===== src/rtl/ps2_pkg.sv =====
`default_nettype none
// ============================================================================
//  Module      : ps2_pkg
//  Description : Shared constants and types for the PS/2 scan-code decoder.
//                Holds the two prefix byte values (extended, break) and the
//                prefix-tracking state enumeration.
//  Revision    : 1.0  initial release
// ============================================================================
package ps2_pkg;

   localparam logic [7:0] PS2_PREFIX_EXT = 8'hE0;
   localparam logic [7:0] PS2_PREFIX_BRK = 8'hF0;

   typedef enum logic [1:0] {
      IDLE     = 2'd0,
      GOT_E0   = 2'd1,
      GOT_F0   = 2'd2,
      GOT_E0F0 = 2'd3
   } ps2_state_t;

endpackage
`default_nettype wire


===== src/rtl/ps2_frame_rx.sv =====
`default_nettype none
// ============================================================================
//  Module      : ps2_frame_rx
//  Description : PS/2 frame receiver. Synchronizes the raw keyboard clock and
//                data lines, detects ps2_clk falling edges, assembles the
//                11-bit frame (start, 8 data LSB first, odd parity, stop) and
//                checks parity/stop. A watchdog drops a partial frame when the
//                keyboard clock stalls.
//  Ports       : clk, reset       - system clock, synchronous active-high reset
//                i_ps2_clk        - raw keyboard clock (asynchronous)
//                i_ps2_data       - raw keyboard data  (asynchronous)
//                o_byte           - received data byte (valid with strobes)
//                o_byte_ok        - strobe: good frame completes this cycle
//                o_byte_err       - strobe: bad parity or stop bit this cycle
//  Revision    : 1.0  initial release
// ============================================================================
module ps2_frame_rx #(
   parameter int TIMEOUT_CYCLES = 10000
) (
   input  logic       clk,
   input  logic       reset,
   input  logic       i_ps2_clk,
   input  logic       i_ps2_data,
   output logic [7:0] o_byte,
   output logic       o_byte_ok,
   output logic       o_byte_err
);

   localparam int                WDOG_W       = (TIMEOUT_CYCLES < 2) ? 1 : $clog2(TIMEOUT_CYCLES + 1);
   localparam logic [WDOG_W-1:0] C_WDOG_LIMIT = WDOG_W'(TIMEOUT_CYCLES);
   localparam logic [WDOG_W-1:0] C_WDOG_ONE   = WDOG_W'(1);

   logic [1:0]        r_clk_sync;
   logic [1:0]        r_data_sync;
   logic              r_clk_prev;
   logic [3:0]        r_bit_cnt;
   logic [8:0]        r_shift;      // {parity, data[7:0]} once all 9 bits are in
   logic [WDOG_W-1:0] r_wdog;

   logic w_fall;
   logic w_data;
   logic w_last;
   logic w_frame_good;

   assign w_fall = r_clk_prev & ~r_clk_sync[1];
   assign w_data = r_data_sync[1];

   // Bit counter value 10 means start + 8 data + parity have been taken,
   // so the current edge carries the stop bit.
   assign w_last       = w_fall && (r_bit_cnt == 4'd10);
   assign w_frame_good = (^r_shift) & w_data;

   assign o_byte     = r_shift[7:0];
   assign o_byte_ok  = w_last &  w_frame_good;
   assign o_byte_err = w_last & ~w_frame_good;

   // Two-flop synchronizers; reset to 1 so an idle bus shows no edge.
   always_ff @(posedge clk) begin
      if (reset) begin
         r_clk_sync  <= 2'b11;
         r_data_sync <= 2'b11;
         r_clk_prev  <= 1'b1;
      end else begin
         r_clk_sync  <= {r_clk_sync[0], i_ps2_clk};
         r_data_sync <= {r_data_sync[0], i_ps2_data};
         r_clk_prev  <= r_clk_sync[1];
      end
   end

   always_ff @(posedge clk) begin
      if (reset) begin
         r_bit_cnt <= 4'd0;
         r_shift   <= 9'd0;
         r_wdog    <= '0;
      end else if (w_fall) begin
         r_wdog <= '0;
         if (r_bit_cnt == 4'd0) begin
            // A start bit that reads 1 is noise; stay waiting for a real start.
            if (!w_data) begin
               r_bit_cnt <= 4'd1;
            end
         end else if (r_bit_cnt == 4'd10) begin
            r_bit_cnt <= 4'd0;
         end else begin
            // LSB arrives first, so shift in at the top.
            r_shift   <= {w_data, r_shift[8:1]};
            r_bit_cnt <= r_bit_cnt + 4'd1;
         end
      end else if (r_bit_cnt == 4'd0) begin
         r_wdog <= '0;
      end else if (r_wdog == C_WDOG_LIMIT) begin
         // Stalled mid-frame: silently drop the partial frame.
         r_bit_cnt <= 4'd0;
         r_wdog    <= '0;
      end else begin
         r_wdog <= r_wdog + C_WDOG_ONE;
      end
   end

endmodule
`default_nettype wire


===== src/rtl/ps2_scan_decoder.sv =====
`default_nettype none
// ============================================================================
//  Module      : ps2_scan_decoder
//  Description : PS/2 keyboard scan-code decoder. Receives frames through
//                ps2_frame_rx and tracks E0 (extended) / F0 (break) prefixes,
//                emitting one event per non-prefix byte.
//  Ports       : clk, reset  - system clock, synchronous active-high reset
//                ps2_clk     - raw keyboard clock
//                ps2_data    - raw keyboard data
//                valid       - one-cycle pulse: new event on outputs
//                makeBreak   - 1 = make (press), 0 = break (release)
//                outCode     - scan code with prefixes stripped
//                extended    - 1 = event carried the E0 prefix
//                frame_err   - one-cycle pulse on parity/stop error
//  Revision    : 1.0  initial release
// ============================================================================
module ps2_scan_decoder
   import ps2_pkg::*;
#(
   parameter int TIMEOUT_CYCLES = 10000
) (
   input  logic       clk,
   input  logic       reset,
   input  logic       ps2_clk,
   input  logic       ps2_data,
   output logic       valid,
   output logic       makeBreak,
   output logic [7:0] outCode,
   output logic       extended,
   output logic       frame_err
);

   logic [7:0] w_rx_byte;
   logic       w_rx_ok;
   logic       w_rx_err;

   ps2_frame_rx #(
      .TIMEOUT_CYCLES (TIMEOUT_CYCLES)
   ) u_frame_rx (
      .clk        (clk),
      .reset      (reset),
      .i_ps2_clk  (ps2_clk),
      .i_ps2_data (ps2_data),
      .o_byte     (w_rx_byte),
      .o_byte_ok  (w_rx_ok),
      .o_byte_err (w_rx_err)
   );

   ps2_state_t r_state, w_state_nxt;
   logic       r_valid, w_valid_nxt;
   logic       r_make, w_make_nxt;
   logic [7:0] r_code, w_code_nxt;
   logic       r_ext, w_ext_nxt;
   logic       r_err, w_err_nxt;

   always_ff @(posedge clk) begin
      if (reset) begin
         r_state <= IDLE;
         r_valid <= 1'b0;
         r_make  <= 1'b0;
         r_code  <= 8'h00;
         r_ext   <= 1'b0;
         r_err   <= 1'b0;
      end else begin
         r_state <= w_state_nxt;
         r_valid <= w_valid_nxt;
         r_make  <= w_make_nxt;
         r_code  <= w_code_nxt;
         r_ext   <= w_ext_nxt;
         r_err   <= w_err_nxt;
      end
   end

   always_comb begin
      w_state_nxt = r_state;
      w_valid_nxt = 1'b0;
      w_err_nxt   = 1'b0;
      w_make_nxt  = r_make;
      w_code_nxt  = r_code;
      w_ext_nxt   = r_ext;

      if (w_rx_err) begin
         // A corrupted byte may have been a prefix, so forget any pending one.
         w_err_nxt   = 1'b1;
         w_state_nxt = IDLE;
      end else if (w_rx_ok) begin
         if (w_rx_byte == PS2_PREFIX_EXT) begin
            w_state_nxt = GOT_E0;
         end else if (w_rx_byte == PS2_PREFIX_BRK) begin
            unique case (r_state)
               IDLE:     w_state_nxt = GOT_F0;
               GOT_F0:   w_state_nxt = GOT_F0;
               GOT_E0:   w_state_nxt = GOT_E0F0;
               GOT_E0F0: w_state_nxt = GOT_E0F0;
               default:  w_state_nxt = IDLE;
            endcase
         end else begin
            w_valid_nxt = 1'b1;
            w_code_nxt  = w_rx_byte;
            w_make_nxt  = !((r_state == GOT_F0) || (r_state == GOT_E0F0));
            w_ext_nxt   = (r_state == GOT_E0) || (r_state == GOT_E0F0);
            w_state_nxt = IDLE;
         end
      end
   end

   assign valid     = r_valid;
   assign makeBreak = r_make;
   assign outCode   = r_code;
   assign extended  = r_ext;
   assign frame_err = r_err;

endmodule
`default_nettype wire


===== config.mk =====
export PLATFORM = asap7
export DESIGN_NAME = ps2_scan_decoder
export DESIGN_NICKNAME = d
export VERILOG_FILES = /design/src/rtl/ps2_pkg.sv /design/src/rtl/ps2_frame_rx.sv /design/src/rtl/ps2_scan_decoder.sv
export SDC_FILE = /design/constraint.sdc
export NUM_CORES = 1
export LEC_CHECK = 0
export BUFFER_PORTS_ARGS = -buffer_cell BUFx2_ASAP7_75t_R
export CORE_ASPECT_RATIO = 1.75
export CORE_MARGIN = 2.5
export CORE_UTILIZATION = 24
export CORNER = TC
export CTS_CLUSTER_SIZE = 25
export DETAILED_ROUTE_END_ITERATION = 12
export GPL_TIMING_DRIVEN = 0
export SLEW_MARGIN = 20
export SYNTH_ARGS = -nofsm -noshare
export SYNTH_HDL_FRONTEND = slang
export SYNTH_SLANG_ARGS = --single-unit

===== constraint.sdc =====
# times in ps, capacitances in fF
create_clock -name clk -period 440 [get_ports clk]
set_clock_uncertainty 5 [all_clocks]
set_input_delay 22 -clock clk [delete_from_list [all_inputs] [get_ports clk]]
set_output_delay 22 -clock clk [all_outputs]
set_load 1 [all_outputs]

# Yosys cells after proc, flatten, opt, wreduce, memory -nomap -nowiden
# Cells that the tools add are included.
# word_totals
reg_bits	46
out_inout_bits	12
elab_cells	62
# classes
n_addsub	2
eq_ne	9
muxes	11
n_bitwise	12
reduce_logical	16
# ops
op	count
4-bit 2-to-1 mux	6
8-bit equality test, second input constant	2
14-bit by 1-bit adder with 14-bit output, second input constant	1
14-bit equality test, second input constant	1
9-bit parity	1
1-bit inverter	8
4-bit OR reduction	2
3-bit AND reduction	2
2-bit OR reduction	3
4-bit by 1-bit adder with 4-bit output, second input constant	1
1-bit bitwise AND	4
2-bit equality test, second input constant	2
4-bit equality test, second input constant	1
4-bit zero test	1
2-bit 2-to-1 mux	2
2-bit one-hot mux with 2 select lines	1
4-bit AND reduction	1
2-bit by 1-bit equality test with 1-bit output, second input constant	1
2-bit zero test	1
1-bit logical OR	2
1-bit 2-to-1 mux	2
2-bit by 1-bit != test with 1-bit output, second input constant	1
2-bit != test, second input constant	1
2-bit nonzero test	1
other kinds (2)	2

# Logic depth before layout (Yosys ltp)
# Gate-level depths: netlist of run 1.
# logic_depth
ltp_word	6
mapped_depth	8

# Hierarchy
# From an unflattened synthesis of run 1, not the netlist that was laid out.
# hier_totals
hier_cells	249
area_unflattened_um2	31.566
# by_module_without_submodules
mod	n_inst	cells_each	area_per_inst_um2
ps2_frame_rx	1	172	22.278
ps2_scan_decoder	1	77	9.287

# Worst setup path before layout of run 1
# No wires, ideal clock.
# synth_path
path_type	reg2reg
from	register u_frame_rx.r_wdog[0]
to	register u_frame_rx.r_wdog[13]
setup_ps	17.3
arrival_time_ps	297.9
required_time_ps	417.7
slack_ps	119.8
stages_incl_launch_ff	7
n_path_buf	0
cell_sequence	DFFHQNx1 -> OR5x1 -> OR4x1 -> OR4x1 -> OR3x1 -> XNOR2x1 -> AND2x2
# synth_between
elab_chain_len	2
word_cells_on_any_way	3
# synth_lines
item	line_no	source
from (decl)	ps2_frame_rx.sv:38	logic [WDOG_W-1:0] r_wdog;
from (signal assigned)	ps2_frame_rx.sv:96	r_wdog <= r_wdog + C_WDOG_ONE;
branches (longest 2 deep; another with 14-bit by 1-bit adder with 14-bit output)	n/a	
# Several ways; the timed one is not identified.
# A chain may end at the register's enable or synchronous reset.

# Worst setup path after layout of run 1
# layout_path
from	register u_frame_rx.r_shift[4]
to	register r_code[2], in the netlist outCode[2]
# layout_between
elab_chain_len	6
word_cells_on_any_way	11
# layout_lines
item	line_no	source
from (decl)	ps2_frame_rx.sv:37	logic [8:0] r_shift;
from (signal assigned)	ps2_frame_rx.sv:86	r_shift <= {w_data, r_shift[8:1]};
9-bit parity	ps2_frame_rx.sv:51	assign w_frame_good = (^r_shift) & w_data;
1-bit bitwise AND	ps2_frame_rx.sv:51	
1-bit inverter	ps2_frame_rx.sv:55	assign o_byte_err = w_last & ~w_frame_good;
1-bit bitwise AND	ps2_frame_rx.sv:55	
1-bit inverter (no source line)	n/a	
4-bit AND reduction (no source line) (*)	n/a	
to (signal assigned)	ps2_scan_decoder.sv:68	r_code <= w_code_nxt;
to (decl)	ps2_scan_decoder.sv:52	logic [7:0] r_code, w_code_nxt;
# Mark *: on every way between the ends. The rest lies on a longest branch, timed or not.

==> qor_table.md, run 1 <==
| Stage | Result | Value |
|---|---|---|
| min path | Class of the worst hold path | input port to flop |
| worst setup path | Setup crit end kind | flop |
| route | Drt initial violations | 69 |
| grt | Total routing usage reported by global routing | 0.0261 |
| final layout | Share of layout cells above drive strength 1 | 0.286 |
| timing | Worst hold-check slack | 0.738 ps |
| synth | Top_reg_cell synth | DFFHQNx1 |
| final layout | Number of non-filler instances in the completed layout | 360 |
| clocking | Depth of the CTS H-tree | 2 |
| clocking | Number of sinks handled by clock tree synthesis | 46 |
| timing | Final worst path period share | 0.776 |
| worst setup path | Source of the worst register-to-register timing path | u_frame_rx.r_shift[4]$_SDFFE_PP0P_ |
| floorplan | Initial core utilization | 0.248 |
| clocking | Later-pin clock latency in the skew report | 58 ps |
| floorplan | Die Outline Area | 270 sq um |
| place | Global placement routability congestion | 0.561 |
| min path | Endpoint of the worst hold-timing path | extended$_SDFFE_PP0P_ |
| clocking | CTS tree | built |
| synth | Synthesized area | 30.6 sq um |
| timing | Count of endpoints failing hold in the final timing report | 0 |
| worst setup path | Highest net fanout along the worst path | 10 |
| worst setup path | Startpoint-to-endpoint class of the critical path | flop to flop |
| clocking | Clock-pin slew on the worst setup and hold paths | 27 ps |
| route | Total number of vias | 1956 |
| pwr | Total power divided by cell area | 5480 nW/um^2 |
| floorplan | I/O pin count | 16 |
| synth | Sequential element share of the synthesized area | 0.438 |
| clocking | Maximum root-to-sink buffer count | 2 |
| grt | Number of global-route vias before repair | 1945 |
| pwr | Share of power burned in registers | 0.630 |
| floorplan | Die X-Extent | 13.5 microns |
| synth | Cell taking the most area after synthesis | DFFHQNx1 |
| pwr | Leak | 0.0311 uW |
| pwr | NetSw | 44.5 uW |
| pwr | Clock network power share | 0.332 |
| grt | GR Overflow Total | 0 |
| timing | Setup TNS | 0 ps |
| grt | Largest net degree at the start of global routing | 14 |
| clocking | Number of CTS-inserted buffers | 5 |
| synth | Net Count, Synth | 228 |
| place | Instance area after placement | 34.8 sq um |
| place | PortBufs | 14 |
| worst setup path | Worst EP arrival | 381 ps |
| clocking | Number of buffers inserted by post-CTS setup repair | 0 |
| floorplan | Area of the placeable core | 124 sq um |
| pwr | Logic gate share of total power | 0.038 |
| worst setup path | Worst reg-to-reg path cell count | 7 |
| synth | Synthesized netlist cell count | 224 |
| worst setup path | Worst-case register-to-register setup slack | 98 ps |
| timing | Final Critical Period | 342 ps |
| final layout | Antenna diodes | 0 |
| floorplan | Chip Height | 19.9 microns |
| pwr | Net switching fraction of the power | 0.226 |
| worst setup path | Data required time at the worst endpoint | 479 ps |
| synth | FFs w/ async S/R, synth | 0 |
| timing | Transition time at the pin with the least slew margin | 62.6 ps |
| pwr | Internal | 153 uW |
| final layout | Post-route standard cell area excluding fillers | 36.0 sq um |
| worst setup path | Startpoint kind of the worst setup timing path | flop |
| synth | Dominant cell by count in the synthesized netlist | DFFHQNx1 |
| synth | Count of unique library cells instantiated by Yosys | 25 |
| worst setup path | FF-to-FF End | outCode[2]$_SDFFE_PP0P_ |
| synth | Commonest cells post-synth | 46 x DFFHQNx1, 31 x INVx1, 23 x NAND2x1 |
| timing | Final setup violating endpoints | 0 |
| timing | Unrepaired setup endpoints after global routing | false |
| route | Drt total wl | 542 microns |
| run status | Outcome | finished clean |
| timing | Worst slew margin relative to its limit | 0.804 |
| route | Vias per inst | 5.43 |
| synth | Number of synthesized register bits | 46 |
| min path | Startpoint of the most critical hold path | reset |
| flow run | Total of max-cap violations | 0 |
| min path | Hold path depth | 3 |
| pwr | IR Drop Worst-Case VDD | 1420 uV |
| route | Remaining antenna violation count | 0 |
| floorplan | Standard-cell rows | 54 |
| final layout | Synth-to-layout area growth | 17.6% |
| clocking | Master cell of the clock root buffer | BUFx4 |
| timing | Max frequency | 2930 MHz |
| grt | Wire length of the first global-routing pass | 907 microns |
| synth | Main area contributors after synthesis | DFFHQNx1 44%, NAND2x1 6.6%, AOI211x1 5.1%, AND4x1 5.0%, AND3x1 4.6% |
| synth | Mean instance size in the synthesized netlist | 0.137 sq um |
| route | DRC viols | 0 |
| synth | Synth warn | 1 |
| timing | Final-report max-slew violation count | 0 |
| place | Post-detailed-placement half-perimeter wirelength | 416 microns |
| place | Placed cell count | 346 |
| final layout | Count of nets after finishing | 256 |
| route | Routed wire length per instance | 1.51 microns |
| route | DR pass1 iterations | 4 |
| synth | Share of the synthesized area in the top cell type | 0.438 |
-- flip-flops by register name (all words and copies together), names as in the netlist --
register and flops:
r_state 2, extended 1, u_frame_rx.r_wdog 14, valid 1, u_frame_rx.r_clk_prev 1, u_frame_rx.r_shift 9
u_frame_rx.r_clk_sync 2, frame_err 1, outCode 8, u_frame_rx.r_data_sync 2, u_frame_rx.r_bit_cnt 4, makeBreak 1
-- cell families after synthesis --
kind of cell,after synthesis,synth area share
AOI/OAI and AO/OA,36,0.161
xor gates and xnor gates,11,0.0591
buffers and inverters,41,0.0681
DFF,46,0.438
and+or+nand+nor,90,0.273
-- repair_timing --
item	CTS	global route
hold buffers	7	0
endpoints found under the hold margin	7	0
resized for setup	0	0
-- cell type report --
class                           count  area (sq um)
Fill cell                         595          87.6
Clock inverter                      1        0.0729
Tap cell                          108          3.15
Timing Repair Buffer               21          1.53
Buffer                             10         0.729
Inverter                           31          1.36
Clock buffer                        6         0.627
Multi-Input combinational cell    137          15.1
Sequential cell                    46          13.4
-- through the flow --
stage	power (uW)	util	setup WS, ps
floorplan	135	-	120
global placement	136	0.281	103
detailed placement	136	0.281	102
CTS	198	0.291	99.7
global route	203	0.291	89.2
finish	197	0.291	98.5
-- critical path, cell delays in order, from the launching register on --
cell      delay [ps]
DFFHQNx1          79
XNOR2x1           34
XNOR2x2           39
XNOR2x2           32
XOR2x2            31
OR4x1             45
BUFx2             40
AOI211x1          19
-- layer usage --
metal	vias up	global-route usage	routed length (microns)
M1	821	-	-
M2	1052	0.0504	207
M7	-	0	0
M6	0	0	0
M4	10	0.00965	34
M3	73	0.0571	290
M5	0	0.00852	10
-- placed cells by master, fill, tap and decap left out, types with 6 or more instances in the layout --
cell,n
DFFHQNx1,46
INVx1,31
BUFx2,31
NAND2x1,23
AND3x1,16
AND4x1,15
OA211x2,11
AOI211x1,9
OR3x1,8
OR4x1,6
NOR2x1,6
AO21x1,6
OR2x2,6
-- worst max path at each step --
stage,startpoint,to,slack [ps],cells after the start
finish,u_frame_rx.r_shift[4]$_SDFFE_PP0P_,outCode[2]$_SDFFE_PP0P_,98,7
global route,u_frame_rx.r_shift[4]$_SDFFE_PP0P_,outCode[1]$_SDFFE_PP0P_,89,7
CTS,u_frame_rx.r_shift[4]$_SDFFE_PP0P_,outCode[2]$_SDFFE_PP0P_,100,7
detailed placement,u_frame_rx.r_shift[4]$_SDFFE_PP0P_,outCode[6]$_SDFFE_PP0P_,102,7
global placement,u_frame_rx.r_shift[4]$_SDFFE_PP0P_,outCode[6]$_SDFFE_PP0P_,103,7
floorplan,u_frame_rx.r_wdog[0]$_SDFF_PP0_,u_frame_rx.r_wdog[13]$_SDFF_PP0_,120,6
-- power groups by stage --
| stage | registers, uW | logic (uW) | clock network, uW |
|---|---|---|---|
| floorplan | 129 | 5.43 | 0 |
| global placement | 130 | 6.43 | 0 |
| detailed placement | 130 | 6.50 | 0 |
| CTS | 124 | 7.52 | 66.2 |
| global route | 124 | 7.99 | 70.7 |
| finish | 124 | 7.54 | 65.4 |
(Power assumes the default switching activity.)
==> run 2, diff against run 1 <==
==> constraint.sdc (replaced) <==
# times in ps, capacitances in fF
create_clock -name clk -period 340 [get_ports clk]
set_clock_uncertainty 5 [all_clocks]
set_input_delay 17 -clock clk [delete_from_list [all_inputs] [get_ports clk]]
set_output_delay 17 -clock clk [all_outputs]
set_load 1 [all_outputs]
==> run 2 against run 1 <==
  * Via count is 1.2% higher
  * Clock power is 29% higher
  * Worst setup slack worse by 89 ps
  * Combinational power is 38% higher
  * Register-to-register slack worse by 89 ps
  * Largest cell class unchanged
==> qor_table.md, run 2 (synthesized netlist as in run 1, its figures left out) <==
| Stage | Result | Value | vs previous |
|---|---|---|---|
| run status | Outcome | finished clean |  |
| final layout | Count of nets after finishing | 269 | +5.1% |
| clocking | Number of CTS-inserted buffers | 5 | unchanged |
| final layout | Leading cell type in the layout, fill and taps excluded | DFFHQNx1 |  |
| clocking | Master cell of the clock root buffer | BUFx4 |  |
| clocking | Number of sinks handled by clock tree synthesis | 46 | unchanged |
| route | Drt total wl | 555 microns | +2.4% |
| grt | Largest net degree at the start of global routing | 14 | unchanged |
| timing | Setup TNS | 0 ps | unchanged |
| clocking | Later-pin clock latency in the skew report | 58 ps | about the same |
| grt | Total routing usage reported by global routing | 0.0263 | +0.000255 |
| worst setup path | Highest net fanout along the worst path | 5 | -5 |
| place | Post-detailed-placement half-perimeter wirelength | 416 microns | unchanged |
| timing | Final Critical Period | 330 ps | -11.1 ps |
| clocking | Depth of the CTS H-tree | 2 | unchanged |
| route | Routed wire length per instance | 1.49 microns | -1.2% |
| worst setup path | Startpoint-to-endpoint class of the critical path | flop to flop |  |
| min path | Class of the worst hold path | input port to flop |  |
| route | Total number of vias | 1980 | +1.2% |
| final layout | Number of non-filler instances in the completed layout | 373 | +3.6% |
| final layout | Register containing the most flip-flops in the final layout | u_frame_rx.r_wdog |  |
| timing | Final worst path period share | 0.972 | +0.196 |
| final layout | Share of layout cells above drive strength 1 | 0.325 | +0.0388 |
| timing | Worst slew margin relative to its limit | 0.817 | +0.0128 |
| worst setup path | Worst EP arrival | 375 ps | -6 ps |
| worst setup path | Data required time at the worst endpoint | 385 ps | -95 ps |
| clocking | Clock-pin slew on the worst setup and hold paths | 26 ps | about the same |
| floorplan | Area of the placeable core | 124 sq um | unchanged |
| pwr | IR Drop Worst-Case VDD | 1860 uV | +30% |
| floorplan | Die Outline Area | 270 sq um | unchanged |
| place | Placed cell count | 346 | unchanged |
| clocking | CTS tree | built |  |
| timing | Max frequency | 3030 MHz | +3.4% |
| clocking | Maximum root-to-sink buffer count | 2 | unchanged |
| pwr | Leak | 0.0336 uW | +8.0% |
| pwr | Total power divided by cell area | 6890 nW/um^2 | +26% |
| worst setup path | Startpoint kind of the worst setup timing path | flop |  |
| floorplan | Die X-Extent | 13.5 microns | unchanged |
| flow run | Total of max-cap violations | 0 | unchanged |
| floorplan | Standard-cell rows | 54 | unchanged |
| grt | Wire length of the first global-routing pass | 916 microns | +0.99% |
| timing | Final setup violating endpoints | 0 | unchanged |
| grt | Number of global-route vias before repair | 1958 | +0.67% |
| route | Vias per inst | 5.31 | -2.3% |
| floorplan | I/O pin count | 16 | unchanged |
| timing | Count of endpoints failing hold in the final timing report | 0 | unchanged |
| final layout | Number of flip-flops under the largest register name | 14 | unchanged |
| timing | Setup slack after layout | 9.63 ps | -88.9 ps |
| route | DR pass1 iterations | 4 | unchanged |
| place | Global placement routability congestion | 0.561 | unchanged |
| floorplan | Initial core utilization | 0.248 | unchanged |
| place | PortBufs | 14 | unchanged |
| route | Drt initial violations | 66 | -4.3% |
| timing | Unrepaired setup endpoints after global routing | false |  |
| final layout | Antenna diodes | 0 | unchanged |
| place | Post-placement setup slack | 1.84 ps | -100 ps |
| timing | Final-report max-slew violation count | 0 | unchanged |
| worst setup path | Setup crit end kind | flop |  |
| final layout | Synth-to-layout area growth | 21.2% |  |
| grt | GR Overflow Total | 0 | unchanged |
| timing | Transition time at the pin with the least slew margin | 58.5 ps | -4.08 ps |
| route | DRC viols | 0 | unchanged |
| final layout | Commonest cells after routing, fill and taps aside | 45 x DFFHQNx1, 33 x BUFx2, 31 x INVx1 |  |
| floorplan | Chip Height | 19.9 microns | unchanged |
| route | Remaining antenna violation count | 0 | unchanged |
run 2: path summary, 6_finish.rpt:
kind,start,to,slack [ps],cells past startpoint
hold / removal,reset,outCode[6]$_SDFFE_PP0P_,12,4
setup reg to reg,u_frame_rx.r_wdog[2]$_SDFF_PP0_,u_frame_rx.r_wdog[13]$_SDFF_PP0_,10,6
hold reg to reg,u_frame_rx.r_clk_sync[0]$_SDFF_PP1_,u_frame_rx.r_clk_sync[1]$_SDFF_PP1_,41,1
setup / recovery,u_frame_rx.r_wdog[2]$_SDFF_PP0_,u_frame_rx.r_wdog[13]$_SDFF_PP0_,10,6
run 2: timing repair:
item / CTS / global route
endpoints found under the setup margin: 2 / 8
hold buffers: 9 / 0
pin swaps: 0 / 0
gates resized for setup: 1 / 0
setup buffers: 0 / 11
endpoints found under the hold margin: 7 / 0
run 2: worst max-delay path, cell delays in order (launching register included):
cell,delay [ps]
DFFHQNx1,68
OR5x1,65
OR4x1,56
OR4x1,53
OR3x1,40
XNOR2x1,14
AND2x2,21
run 2: per-layer routing:
metal | up-vias | routed length (microns) | part of all wire | global-route usage
M4 | 12 | 35 | 0.063 | 0.00965
M5 | 0 | 14 | 0.025 | 0.00852
M1 | 847 | - | - | -
M6 | 0 | 0 | 0 | 0
M2 | 1050 | 207 | 0.37 | 0.0504
M3 | 71 | 297 | 0.54 | 0.0582
M7 | - | 0 | 0 | 0
run 2: power breakdown:
part           internal (uW)  switching (uW)  total (uW)
combinational           4.57            5.80        10.4
sequential               160           0.821         161
clock                   33.4            51.1        84.5
run 2: final cells by class:
cell class / count / area [sq um]
sequential: 46 / 13.4
fill: 596 / 86.5
tap: 108 / 3.15
clock inverter: 1 / 0.0729
inverter: 31 / 1.36
timing repair buffer: 34 / 2.64
multi-input combinational: 137 / 15.1
buffer: 10 / 0.729
clock buffer: 6 / 0.627
run 2: stage by stage:
stage / power (uW) / hold WS, ps / utilization / cell area (sq um)
floorplan: 175 / 22.1 / - / 30.6
global placement: 176 / 38.6 / 0.281 / 34.8
detailed placement: 176 / 38.8 / 0.281 / 34.8
CTS: 257 / 10.8 / 0.292 / 36.1
global route: 263 / 16.2 / 0.300 / 37.1
finish: 256 / 12.4 / 0.300 / 37.1
==> run 3, diff against run 2 <==
==> constraint.sdc (replaced) <==
# times in ps, capacitances in fF
create_clock -name clk -period 405 [get_ports clk]
set_clock_uncertainty 5 [all_clocks]
set_input_delay 20.25 -clock clk [delete_from_list [all_inputs] [get_ports clk]]
set_output_delay 20.25 -clock clk [all_outputs]
set_load 1 [all_outputs]
==> run 3 against run 2 <==
  * Sequential share of layout area increased by 0.94 points
  * Hold slack improved by 2.8 ps
  * Critical path type unchanged
  * Largest power group unchanged
  * Global-route usage about the same
  * Critical endpoint is now outCode[2]$_SDFFE_PP0P_
  * Power decreased by 16%
==> qor_table.md, run 3 (synthesized netlist as in run 1, its figures left out) <==
| Stage | Result | Value | vs previous |
|---|---|---|---|
| run status | Outcome | finished clean |  |
| timing | Setup slack after layout | 63.7 ps | +54.1 ps |
| worst setup path | Critical path's slowest cell | DFFHQNx1 |  |
| clocking | Post-CTS Hold Fix Bufs | 9 | unchanged |
| place | Global placement routability congestion | 0.561 | unchanged |
| flow run | Total of max-cap violations | 0 | unchanged |
| worst setup path | Worst-case register-to-register setup slack | 64 ps | +54 ps |
| worst setup path | Startpoint-to-endpoint class of the critical path | flop to flop |  |
| clocking | Number of sinks handled by clock tree synthesis | 46 | unchanged |
| route | Drt initial violations | 53 | -20% |
| worst setup path | Worst EP arrival | 381 ps | +6 ps |
| floorplan | Chip Height | 19.9 microns | unchanged |
| final layout | Share of layout cells above drive strength 1 | 0.291 | -0.0332 |
| worst setup path | Most prevalent standard cell on the critical path | XNOR2x2 |  |
| worst setup path | Critical path startpoint | u_frame_rx.r_shift[4]$_SDFFE_PP0P_ |  |
| final layout | Antenna diodes | 0 | unchanged |
| timing | Worst hold-check slack | 15.2 ps | +2.80 ps |
| clocking | Number of gates resized after CTS | 0 | -1 |
| final layout | Register containing the most flip-flops in the final layout | u_frame_rx.r_wdog |  |
| pwr | Total power divided by cell area | 5940 nW/um^2 | -14% |
| clocking | Maximum root-to-sink buffer count | 2 | unchanged |
| final layout | Number of flip-flops under the largest register name | 14 | unchanged |
| floorplan | Area of the placeable core | 124 sq um | unchanged |
| route | Remaining antenna violation count | 0 | unchanged |
| worst setup path | Slowest cell delay on critical path | 79 ps | +11 ps |
| worst setup path | Worst reg-to-reg path cell count | 7 | +1 |
| min path | Class of the worst hold path | input port to flop |  |
| place | Post-placement setup slack | 66.8 ps | +65.0 ps |
| floorplan | Standard-cell rows | 54 | unchanged |
| route | Drt total wl | 547 microns | -1.4% |
| timing | Final setup violating endpoints | 0 | unchanged |
| worst setup path | Source of the worst register-to-register timing path | u_frame_rx.r_shift[4]$_SDFFE_PP0P_ |  |
| worst setup path | Startpoint kind of the worst setup timing path | flop |  |
| worst setup path | Critical-path cell list | XNOR2x1 -> XNOR2x2 -> XNOR2x2 -> XOR2x2 -> OR4x1 -> BUFx2 -> AOI211x1 |  |
| clocking | Number of buffers inserted by post-CTS setup repair | 0 | unchanged |
| grt | Number of global-route vias before repair | 1958 | unchanged |
| worst setup path | Data required time at the worst endpoint | 445 ps | +60 ps |
| route | Vias per inst | 5.38 | +1.3% |
| timing | Final-report max-slew violation count | 0 | unchanged |
| place | PortBufs | 14 | unchanged |
| timing | Worst slew margin relative to its limit | 0.806 | -0.0113 |
| grt | Total routing usage reported by global routing | 0.0264 | about the same |
| floorplan | I/O pin count | 16 | unchanged |
| worst setup path | Highest net fanout along the worst path | 10 | +5 |
| timing | Transition time at the pin with the least slew margin | 62.1 ps | +3.61 ps |
| place | Post-detailed-placement half-perimeter wirelength | 416 microns | unchanged |
| grt | Largest net degree at the start of global routing | 14 | unchanged |
| pwr | IR Drop Worst-Case VDD | 1560 uV | -16% |
| place | Instance area after placement | 34.8 sq um | unchanged |
| final layout | Leading cell type in the layout, fill and taps excluded | DFFHQNx1 |  |
| grt | Wire length of the first global-routing pass | 917 microns | +0.11% |
| worst setup path | Worst Setup EP | outCode[2]$_SDFFE_PP0P_ |  |
| final layout | Count of nets after finishing | 258 | -4.1% |
| route | DRC viols | 0 | unchanged |
| final layout | Synth-to-layout area growth | 18.1% |  |
| clocking | Master cell of the clock root buffer | BUFx4 |  |
| final layout | Post-route standard cell area excluding fillers | 36.1 sq um | -2.6% |
| clocking | Number of CTS-inserted buffers | 5 | unchanged |
| worst setup path | Setup crit end kind | flop |  |
| route | Routed wire length per instance | 1.51 microns | +1.6% |
| clocking | Later-pin clock latency in the skew report | 58 ps | about the same |
| timing | Final worst path period share | 0.843 | -0.129 |
| floorplan | Die X-Extent | 13.5 microns | unchanged |
| route | DR pass1 iterations | 4 | unchanged |
| timing | Setup TNS | 0 ps | unchanged |
| final layout | Commonest cells after routing, fill and taps aside | 46 x DFFHQNx1, 33 x BUFx2, 31 x INVx1 |  |
| clocking | Clock-pin slew on the worst setup and hold paths | 27 ps | about the same |
| timing | Count of endpoints failing hold in the final timing report | 0 | unchanged |
| worst setup path | FF-to-FF End | outCode[2]$_SDFFE_PP0P_ |  |
| grt | GR Overflow Total | 0 | unchanged |
| timing | Max frequency | 2930 MHz | -3.2% |
| floorplan | Die Outline Area | 270 sq um | unchanged |
| timing | Final Critical Period | 341 ps | +10.9 ps |
| floorplan | Initial core utilization | 0.248 | unchanged |
| clocking | Depth of the CTS H-tree | 2 | unchanged |
| timing | Unrepaired setup endpoints after global routing | false |  |
| pwr | Leak | 0.0312 uW | -7.0% |
| clocking | CTS tree | built |  |
| route | Total number of vias | 1946 | -1.7% |
[run 3: changes by cell type in the layout (fill, tap and decap cells not counted), sizes merged]
cell,change
BUF,-11
[run 3: worst min-delay path by stage]
stage,start,end,slack [ps],cells after the start
global route,reset,outCode[6]$_SDFFE_PP0P_,20,4
CTS,reset,outCode[6]$_SDFFE_PP0P_,14,4
global placement,u_frame_rx.r_clk_sync[0]$_SDFF_PP1_,u_frame_rx.r_clk_sync[1]$_SDFF_PP1_,41,1
floorplan,ps2_clk,u_frame_rx.r_clk_sync[0]$_SDFF_PP1_,25,1
finish,reset,outCode[6]$_SDFFE_PP0P_,15,4
detailed placement,u_frame_rx.r_clk_sync[0]$_SDFF_PP1_,u_frame_rx.r_clk_sync[1]$_SDFF_PP1_,41,1
[run 3: cell type report]
cell class / count / area (sq um)
Buffer: 10 / 0.729
Clock buffer: 6 / 0.627
Clock inverter: 1 / 0.0729
Fill cell: 594 / 87.5
Inverter: 31 / 1.36
Multi-Input combinational cell: 137 / 15.1
Sequential cell: 46 / 13.4
Tap cell: 108 / 3.15
Timing Repair Buffer: 23 / 1.68
[run 3: power breakdown]
part           switching, uW  leakage, uW  internal (uW)
clock network           43.3     0.000810           28.0
logic                   4.79       0.0203           3.71
registers              0.726       0.0101            134
total                   48.8       0.0312            166
[run 3: critical path: cells and delay by family, from the launching register on]
| family | cells | cell delay (ps) |
|---|---|---|
| compound gates | 1 | 19 |
| buf+inv | 1 | 40 |
| simple gates | 1 | 45 |
| xor+xnor | 4 | 136 |
| flops | 1 | 79 |
[run 3: stage by stage]
step,utilization,power [uW],cells
final,0.292,215,362
after global routing,0.292,221,362
after CTS,0.292,215,362
after detailed placement,0.281,148,346
after global placement,0.281,148,346
after floorplan,-,147,224
[run 3: per-layer routing]
layer | up-vias | track usage | routed length [microns]
M1 | 825 | - | -
M3 | 70 | 0.0582 | 293
M7 | - | 0 | 0
M2 | 1043 | 0.0505 | 209
M4 | 8 | 0.00965 | 33
M5 | 0 | 0.00852 | 10
M6 | 0 | 0 | 0
